$ cat src/rtl/oam_dma_arbiter.sv
// oam_dma_arbiter: CPU/RAM bus controller with a 256-byte OAM DMA engine.
// A CPU write to DMA_REG_ADDR halts the CPU and copies RAM page {page,00..FF}
// into the PPU OAM data port, then hands the bus back to the CPU.
//
// Ports:
//   clk, rst_n      clock, async active-low reset
//   cpu_addr/wdata  CPU address / write data
//   cpu_rw_n        1 = read, 0 = write
//   cpu_cs_n        0 = CPU access this cycle
//   cpu_rdata       read data to CPU (mem_rdata)
//   cpu_rdy         1 = CPU may proceed, 0 = CPU halted
//   mem_addr/wdata  RAM address / write data
//   mem_rw_n        RAM read/write select
//   mem_cs_n        RAM chip select, active-low
//   mem_rdata       RAM read data
//   oam_wdata       byte to OAM data port
//   oam_we          single-cycle OAM write strobe
//   dma_busy        1 while the DMA owns the bus

module oam_dma_arbiter #(
    parameter logic [15:0] DMA_REG_ADDR = 16'h4014
) (
    input  logic        clk,
    input  logic        rst_n,
    input  logic [15:0] cpu_addr,
    input  logic [7:0]  cpu_wdata,
    input  logic        cpu_rw_n,
    input  logic        cpu_cs_n,
    output logic [7:0]  cpu_rdata,
    output logic        cpu_rdy,
    output logic [15:0] mem_addr,
    output logic [7:0]  mem_wdata,
    output logic        mem_rw_n,
    output logic        mem_cs_n,
    input  logic [7:0]  mem_rdata,
    output logic [7:0]  oam_wdata,
    output logic        oam_we,
    output logic        dma_busy
);

    typedef enum logic [2:0] {
        S_IDLE,
        S_HALT,
        S_ALIGN,
        S_READ,
        S_WRITE
    } state_t;

    state_t      r_state;
    state_t      w_next;
    logic [7:0]  r_page;
    logic [7:0]  r_idx;
    logic [7:0]  r_oam_wdata;
    logic        r_oam_we;
    logic        r_cyc_odd;
    logic        w_trig;
    logic        w_last;

    assign w_trig = !cpu_cs_n && !cpu_rw_n && (cpu_addr == DMA_REG_ADDR);
    assign w_last = (r_idx == 8'hFF);

    always_comb begin
        w_next    = r_state;
        cpu_rdy   = 1'b0;
        mem_addr  = {r_page, r_idx};
        mem_wdata = cpu_wdata;
        mem_rw_n  = 1'b1;
        mem_cs_n  = 1'b1;
        case (r_state)
            S_IDLE: begin
                cpu_rdy  = 1'b1;
                mem_addr = cpu_addr;
                mem_rw_n = cpu_rw_n;
                mem_cs_n = cpu_cs_n;
                // The DMA register is not backed by RAM.
                if (w_trig) begin
                    mem_cs_n = 1'b1;
                    w_next   = S_HALT;
                end
            end
            // Reads must land on even cycles; burn one more if needed.
            S_HALT:  w_next = r_cyc_odd ? S_READ : S_ALIGN;
            S_ALIGN: w_next = S_READ;
            S_READ: begin
                mem_cs_n = 1'b0;
                w_next   = S_WRITE;
            end
            S_WRITE: w_next = w_last ? S_IDLE : S_READ;
            default: w_next = S_IDLE;
        endcase
        if (!rst_n) begin
            mem_cs_n = 1'b1;
        end
    end

    always_ff @(posedge clk or negedge rst_n) begin
        if (!rst_n) begin
            r_state     <= S_IDLE;
            r_page      <= 8'h00;
            r_idx       <= 8'h00;
            r_oam_wdata <= 8'h00;
            r_oam_we    <= 1'b0;
            r_cyc_odd   <= 1'b0;
        end else begin
            r_state   <= w_next;
            r_cyc_odd <= !r_cyc_odd;
            r_oam_we  <= 1'b0;
            if (r_state == S_IDLE && w_trig) begin
                r_page <= cpu_wdata;
                r_idx  <= 8'h00;
            end
            // RAM data from the previous READ is valid now.
            if (r_state == S_WRITE) begin
                r_oam_wdata <= mem_rdata;
                r_oam_we    <= 1'b1;
                r_idx       <= r_idx + 8'd1;
            end
        end
    end

    assign cpu_rdata = mem_rdata;
    assign oam_wdata = r_oam_wdata;
    assign oam_we    = r_oam_we;
    assign dma_busy  = !cpu_rdy;

endmodule
$ cat config.mk
export PLATFORM = ihp-sg13g2
export DESIGN_NAME = oam_dma_arbiter
export DESIGN_NICKNAME = d
export VERILOG_FILES = /design/src/rtl/oam_dma_arbiter.sv
export SDC_FILE = /design/constraint.sdc
export NUM_CORES = 1
export LEC_CHECK = 0
export BUFFER_PORTS_ARGS = -buffer_cell sg13g2_buf_2
export CAP_MARGIN = 20
export CORE_AREA = 20 20 101 104
export DETAILED_ROUTE_END_ITERATION = 10
export DIE_AREA = 0 0 121 124
export HOLD_SLACK_MARGIN = 0.12
export PLACE_DENSITY = 0.76
export SYNTH_ARGS = -nofsm -noshare
export SYNTH_HDL_FRONTEND = slang
export SYNTH_SLANG_ARGS = --single-unit
$ cat constraint.sdc
create_clock -name clk -period 3.35 [get_ports clk]
set_clock_uncertainty 0.05 [all_clocks]
set_input_delay 0.1675 -clock clk [delete_from_list [all_inputs] [get_ports clk]]
set_output_delay 0.1675 -clock clk [all_outputs]
set_load 0.01 [all_outputs]
---- Word level (Yosys, flattened, before mapping) ----
Index checks and enable logic that the tools add are counted.
cells by class
  multiplexer cells ....................... 13
  equal/unequal tests ..................... 7
  reductions and logical operators ........ 9
  $add $sub $neg .......................... 1
operator list
  kind                                                                      count
  16-bit by 15-bit equality test with 1-bit output (second input constant)  1
  16-bit two-way mux                                                        1
  8-bit two-way mux                                                         2
  3-bit one-hot mux with 5 select lines                                     1
  8-bit by 1-bit adder with 8-bit output (second input constant)            1
  8-bit equality test (second input constant)                               1
  3-bit by 2-bit equality test with 1-bit output (second input constant)    2
  1-bit two-way mux                                                         6
  1-bit logical NOT                                                         4
  3-bit by 1-bit equality test with 1-bit output (second input constant)    1
  3-bit equality test (second input constant)                               1
  1-bit logical AND                                                         3
  3-bit logical NOT                                                         1
  3-bit two-way mux                                                         1
  2-bit two-way mux                                                         1
  2-bit != test (second input constant)                                     1
  1-bit one-hot mux with 2 select lines                                     1
  2-bit nonzero test                                                        1
word-level totals
  input bits .............................. 36
  output and inout bits ................... 45
  word-level logic and storage cells ...... 36
  flip-flop bits (word level) ............. 29

---- Depth between registers and ports, before layout ----
Gate-level depths: netlist of run 1.
  word-level depth ........................ 6
  mapped depth ............................ 6
  depth with buffers taken out ............ 5

---- Least setup slack after synthesis of run 1 ----
No wires, ideal clock.
  path kind ............................... reg-to-reg
  start point ............................. reg r_state[1]
  end point ............................... reg r_page[0]
  stages on the path, launching flop included .. 7
  path buffers ............................ 1
  period minus slack after synthesis ...... 1324 ps
  setup time .............................. 122 ps
  path slack .............................. 2026 ps
  data required time ...................... 3178 ps
  arrival ................................. 1153 ps
  cells stage by stage .................... dfrbpq_1 or2_1 nor2_2 inv_1 nor4_2 buf_8 mux2_1
between the ends
  longest elaborated chain between the ends .. 2
RTL lines
  item                      RTL line  RTL
  start: declaration        49        state_t r_state;
  start signal: assignment  105       r_state <= w_next;
  3-bit logical NOT         108       if (r_state == S_IDLE && w_trig) begin
  1-bit logical AND         108
  end signal: assignment    109       r_page <= cpu_wdata;
  end: declaration          51        logic [7:0] r_page;
Every way passes these cells.
A chain may end at the register's enable or synchronous reset.

---- Final worst setup path of run 1 ----
  start point ............................. reg r_state[1]
  end point ............................... out mem_addr[4]
between the ends
  longest elaborated chain between the ends .. 2
RTL lines
  item                RTL line  RTL
  3-bit logical NOT   69        case (r_state)
  16-bit two-way mux  69
  end: declaration    31        output logic [15:0] mem_addr,
Every way passes these cells.

==> impl_metrics.yaml, run 1 <==
cells_and_area:
  final_nets: 288
  final_cells: 253
  drive_gt1_share_pct: 35.97
  multiInputGateArea_sq_mm: 0.001216
  n_fill_cell: 317
  antenna_cells: 0
  utilization_pct: 60.88
  area_growth_pct: 36.99
  ff_latch_area_sq_mm: 0.001421
power_and_ir_drop:
  seq_power_share_pct: 49.5
  switching_share_pct: 26.64
  p_leak_nw: 186.9
  p_per_area_mw_per_mm2: 324.3
  clockPowerShare_pct: 14.6
  p_sw_mw: 0.3367
  power_mw: 1.264
  internal_power_mw: 0.9271
  combinationalPowerShare_pct: 35.9
  ir_worst_vdd_v: 0.001726
setup_path:
  required_ps: 3130
  reg2reg_depth: 5
  r2r_end: "oam_wdata[6]$_DFFE_PN0P_"
  crit_path_end_kind: "primary output"
  r2r_slack_ps: 1850
  reg2reg_from: "r_state[1]$_DFFE_PN0P_"
  cp-start-kind: "register"
  path_class: "register to primary output"
  arrival_ps: 1300
  path_max_fanout: 8
flow_run:
  max_cap_viol_count: 0
yosys:
  netlist_area_sq_mm: 0.002845
  synth_cells: 155
  yosys.area.top_type_share_pct: 49.94
  yosysUniqueCellTypes: 25
  yosys_register_bits: 29
  synth_top_area_cell: "dfrbpq_1"
  syn_area_per_cell_sq_um: 18.35
  ys_top_cells_by_area: "dfrbpq_1, mux2_1, buf_1, o21ai_1, nand2_1"
  ys_top_cells_by_count: "mux2_1, dfrbpq_1, buf_1, nand2_1, o21ai_1"
  yosys_warnings: 1
  syn-num-nets: 191
  ys.flop_type: "dfrbpq_1"
  seq_area_frac_synth_pct: 49.94
  synth_most_common_cell: "mux2_1"
clocking:
  cts_buffers: 9
  cts_tree: "done"
  root_buffer: "buf_4"
  cts_max_path_buffers: 2
  postCtsResizedCells: 0
  h-tree-depth: 3
  clock_sinks: 29
  clock_latency_ps: 210
  clkTransAtPathRegs_ps: 40
floorplan:
  start_util_pct: 44.44
  rows: 21
  io_pins: 81
  die_h_microns: 124
  nWellTaps: 0
  coreArea_sq_mm: 0.006401
  design.die.area_sq_mm: 0.01500
  die_w_microns: 121
route:
  drtIter0Drc: 50
  avgViaCountPerCell: 5.439
  dr_wl_metal3_mm: 3.610
  first_pass_iters: 4
  metal4_length_microns: 68
  drc_errors: 0
  routed_wl_mm: 6.584
  highest_layer: "Metal4"
  antenna_left: 0
  vias: 1376
  wl_per_cell_microns: 26.02
  route.layer.metal2.wl_mm: 2.905
sta:
  max_freq_mhz: 659.4
  min_period_over_period_pct: 45.27
  finalSetupViolations: 0
  slew_headroom_pct: 90.62
  worst_pin_slew_ps: 235.1
  layout_min_cycle_time_ps: 1517
  drv_fanout: 0
  hold_viol_final: 0
  slew_viol_final: 0
  grt_setup_unrepaired: "no"
  final.setup.tns_ps: 0
  setup_slack_ps: 1833
global_routing:
  grt_overflow: 0
  grtUsageTotal_pct: 5.986
  antenna_found_initial: 0
  grt_pass1_vias: 1423
  grt_pass1_wl_mm: 9.583
  grt_max_degree: 9
placed_design:
  dp_hpwl_mm: 5.276
  place_ws_ps: 1843
  gp_congestion: 0.6124
  port_buffers: 80
  dpl.cell_count: 224
outcome:
  status: "completed"
min_path:
  hold_class: "register to register"
  worstHoldPathCells: 1
  whs_endpoint: "r_cyc_odd$_DFF_PN0_"
  min_from: "r_cyc_odd$_DFF_PN0_"
[final cells by class]
type	count	share of cell area (%)
Inverter	7	0.9777
Sequential cell	29	36.45
Clock buffer	9	3.352
Clock inverter	3	0.4190
Multi-Input combinational cell	98	31.19
Timing Repair Buffer	107	27.61
[power by group through the flow]
stage	clock [mW]	combinational (mW)	sequential, mW
floorplan	0	0.259	0.632
global placement	0	0.440	0.628
detailed placement	0	0.443	0.630
CTS	0.189	0.458	0.626
global route	0.203	0.493	0.632
finish	0.184	0.453	0.626
[placed cells by master, fill, tap and decap left out]
cell type	count
a22oi_1	3
and2_1	1
and3_1	1
and4_1	1
buf_1	10
buf_2	80
buf_4	9
dfrbpq_1	29
dlygate4sd3_1	17
inv_1	10
mux2_1	33
nand2_1	14
nand2b_1	2
nand3_1	5
nand3b_1	2
nand4_1	3
nor2_1	4
nor2_2	1
nor2b_1	3
nor3_1	3
nor4_1	2
nor4_2	1
o21ai_1	14
or2_1	2
or3_1	1
xnor2_1	2
[sequential cells by signal, indices dropped and copies added, names as in the netlist]
name	flops
oam_wdata	8
r_idx	8
r_page	8
r_state	3
oam_we	1
r_cyc_odd	1
[timing repair]
action	in CTS	in global routing
hold buffers	17	0
hold endpoints to repair	17	0
endpoints found under the setup margin	0	0
setup buffers	0	0
[worst max-delay path: stages, from the launching register on]
cell and delay (ps):
dfrbpq_1 210, or2_1 150, nor2_2 170, buf_1 240
mux2_1 210, buf_2 90
[logic make-up after synthesis]
| family | Yosys count | synth area share, % |
|---|---|---|
| AO/OA/AOI/OAI | 17 | 5.608 |
| XOR/XNOR | 2 | 1.020 |
| buffers and inverters | 28 | 7.334 |
| flip-flops | 29 | 49.94 |
| multiplexers | 33 | 21.05 |
| AND/OR/NAND/NOR | 46 | 15.05 |
[worst max-delay path by stage]
| stage | start | end | slack, ps | cells after the start |
|---|---|---|---|---|
| after floorplan | r_state[1]$_DFFE_PN0P_ | r_page[0]$_DFFE_PN0P_ | 2030 | 6 |
| after global placement | r_state[1]$_DFFE_PN0P_ | oam_wdata[7]$_DFFE_PN0P_ | 1840 | 5 |
| after detailed placement | r_state[1]$_DFFE_PN0P_ | oam_wdata[7]$_DFFE_PN0P_ | 1840 | 5 |
| after CTS | r_state[1]$_DFFE_PN0P_ | mem_addr[4] | 1830 | 5 |
| after global routing | r_state[1]$_DFFE_PN0P_ | oam_wdata[2]$_DFFE_PN0P_ | 1700 | 5 |
| final | r_state[1]$_DFFE_PN0P_ | mem_addr[4] | 1830 | 5 |
[metal layers]
layer   track usage (%)  up-vias
Metal1                -      743
Metal2            12.36      614
Metal3            11.59       19
Metal4                0        0
Metal5                0        -
[metrics by stage]
step | area (sq um) | hold slack, ps
final | 3897 | 196.6
after global routing | 3897 | 215.0
after CTS | 3897 | 200.7
after detailed placement | 3473 | 190.9
after global placement | 3473 | 185.7
after floorplan | 2845 | 172.5
(Power assumes the default switching activity.)
==> run 2, diff against run 1 <==
==> constraint.sdc (replaced) <==
create_clock -name clk -period 1.47 [get_ports clk]
set_clock_uncertainty 0.05 [all_clocks]
set_input_delay 0.0735 -clock clk [delete_from_list [all_inputs] [get_ports clk]]
set_output_delay 0.0735 -clock clk [all_outputs]
set_load 0.01 [all_outputs]
==> run 2 against run 1 <==
  * Register-to-register slack worse by 1700 ps
  * Die area did not move
  * Worst setup slack got worse by 1700 ps
  * Critical path depth increased by 1
  * Via count grew 0.36%
  * Cell area up 0.79%
  * Global-route usage rose by 0.21 points
  * Routed wire length up 3.5%
  * First-iteration DRC count grew 6.0%
  * Cell count rose by 1.2%
  * Critical endpoint unchanged
  * Largest power group unchanged
  * Highest routed layer unchanged
==> impl_metrics.yaml, run 2 (synthesis results as in run 1) <==
route:
  drc_errors: 0
  routed_wl_mm: 6.813
  wl_per_cell_microns: 26.61
  avgViaCountPerCell: 5.395
  vias: 1381
  drtIter0Drc: 53
  antenna_left: 0
  first_pass_iters: 4
setup_path:
  required_ps: 1350
  cp-start-kind: "register"
  path_class: "register to primary output"
  path_max_fanout: 8
  crit_path_end_kind: "primary output"
  r2r_end: "r_page[5]$_DFFE_PN0P_"
  r2r_slack_ps: 180
  arrival_ps: 1200
  reg2reg_from: "r_state[1]$_DFFE_PN0P_"
  reg2reg_depth: 6
floorplan:
  coreArea_sq_mm: 0.006401
  rows: 21
  design.die.area_sq_mm: 0.01500
  die_w_microns: 121
  start_util_pct: 44.44
  io_pins: 81
  nWellTaps: 0
  die_h_microns: 124
power_and_ir_drop:
  internal_power_mw: 2.138
  p_per_area_mw_per_mm2: 740.8
  p_sw_mw: 0.7721
  ir_worst_vdd_v: 0.004724
  clockPowerShare_pct: 14.2
  power_mw: 2.910
  p_leak_nw: 185.6
  combinationalPowerShare_pct: 36.6
  seq_power_share_pct: 49.2
  switching_share_pct: 26.53
global_routing:
  grt_overflow: 0
  grtUsageTotal_pct: 6.198
  grt_pass1_vias: 1434
  grt_pass1_wl_mm: 9.907
  grt_max_degree: 9
  antenna_found_initial: 0
clocking:
  post-cts-setup-buffers: 0
  cts_buffers: 9
  h-tree-depth: 3
  clkTransAtPathRegs_ps: 30
  clock_latency_ps: 210
  cts_max_path_buffers: 2
  clock_sinks: 29
  cts_tree: "done"
  root_buffer: "buf_4"
sta:
  worst_pin_slew_ps: 234.0
  final.setup.tns_ps: 0
  layout_min_cycle_time_ps: 1322
  min_period_over_period_pct: 89.93
  drv_fanout: 0
  slew_headroom_pct: 90.67
  finalSetupViolations: 0
  hold_viol_final: 0
  slew_viol_final: 0
  grt_setup_unrepaired: "no"
  max_freq_mhz: 756.5
outcome:
  status: "completed"
placed_design:
  port_buffers: 80
  gp_congestion: 0.6128
  dp_hpwl_mm: 5.298
min_path:
  whs_endpoint: "r_state[0]$_DFFE_PN0P_"
  hold_class: "input port to register"
  worstHoldPathCells: 4
  min_from: "cpu_addr[4]"
cells_and_area:
  n_fill_cell: 321
  final_common_cell: "buf_2"
  area_growth_pct: 38.07
  final_nets: 291
  drive_gt1_share_pct: 37.50
  final_cell_mix: "buf_2, mux2_1, dfrbpq_1"
  antenna_cells: 0
flow_run:
  max_cap_viol_count: 0
run 2: changes by cell type in the layout (fill, tap and decap cells not counted):
cell / change
buf_2: +5
buf_1: -2
run 2: area by class of cell:
cell class | instances | area (sq um) | area share [%]
sequential | 29 | 1421 | 36.17
multi-input combinational | 98 | 1216 | 30.95
timing repair buffer | 110 | 1107 | 28.18
clock buffer | 9 | 130.6 | 3.326
inverter | 7 | 38.10 | 0.9700
clock inverter | 3 | 16.33 | 0.4157
run 2: worst max-delay path: stages (launching register included):
cell and delay (ps):
dfrbpq_1 210, or2_1 150, nor2_2 60, buf_2 140, buf_2 160, mux2_1 180
buf_2 90
run 2: power groups by stage:
| stage | logic [mW] | registers, mW | clock network [mW] |
|---|---|---|---|
| floorplan | 0.589 | 1.44 | 0 |
| global placement | 1.02 | 1.43 | 0 |
| detailed placement | 1.02 | 1.44 | 0 |
| CTS | 1.07 | 1.43 | 0.424 |
| global route | 1.15 | 1.45 | 0.454 |
| finish | 1.07 | 1.43 | 0.413 |
run 2: metal layers:
layer / routed length, microns / up-vias / share of wire [%] / track usage, %
Metal1: - / 751 / - / -
Metal2: 3248 / 624 / 48 / 13.75
Metal3: 3534 / 6 / 52 / 11.24
Metal4: 31 / 0 / 0.46 / 0
Metal5: 0 / - / 0 / 0
run 2: repair_timing:
| item | CTS | global route |
|---|---|---|
| hold buffers | 17 | 0 |
| endpoints found under the setup margin | 4 | 12 |
| resized for setup | 1 | 2 |
| hold endpoints to repair | 20 | 0 |
| cloned | 0 | 0 |
run 2: worst max path at each step:
stage | to | slack (ps) | cells after the start | startpoint
floorplan | r_page[0]$_DFFE_PN0P_ | 150 | 6 | r_state[1]$_DFFE_PN0P_
global placement | mem_addr[4] | 240 | 6 | r_state[1]$_DFFE_PN0P_
detailed placement | r_page[5]$_DFFE_PN0P_ | 170 | 6 | r_state[1]$_DFFE_PN0P_
CTS | mem_addr[14] | 6 | 6 | r_state[1]$_DFFE_PN0P_
global route | mem_addr[6] | 50 | 6 | r_state[1]$_DFFE_PN0P_
finish | mem_addr[4] | 150 | 6 | r_state[1]$_DFFE_PN0P_
run 2: metrics by stage:
stage	worst slack [ps]	cell area, sq um	hold WS [ps]	util (%)	instances
floorplan	145.8	2845	120.5	-	155
CTS	6.359	3925	146.0	61.31	256
global placement	240.3	3498	190.6	54.65	227
finish	148.1	3928	152.6	61.37	256
detailed placement	173.3	3498	194.0	54.65	227
global route	48.75	3928	172.2	61.37	256
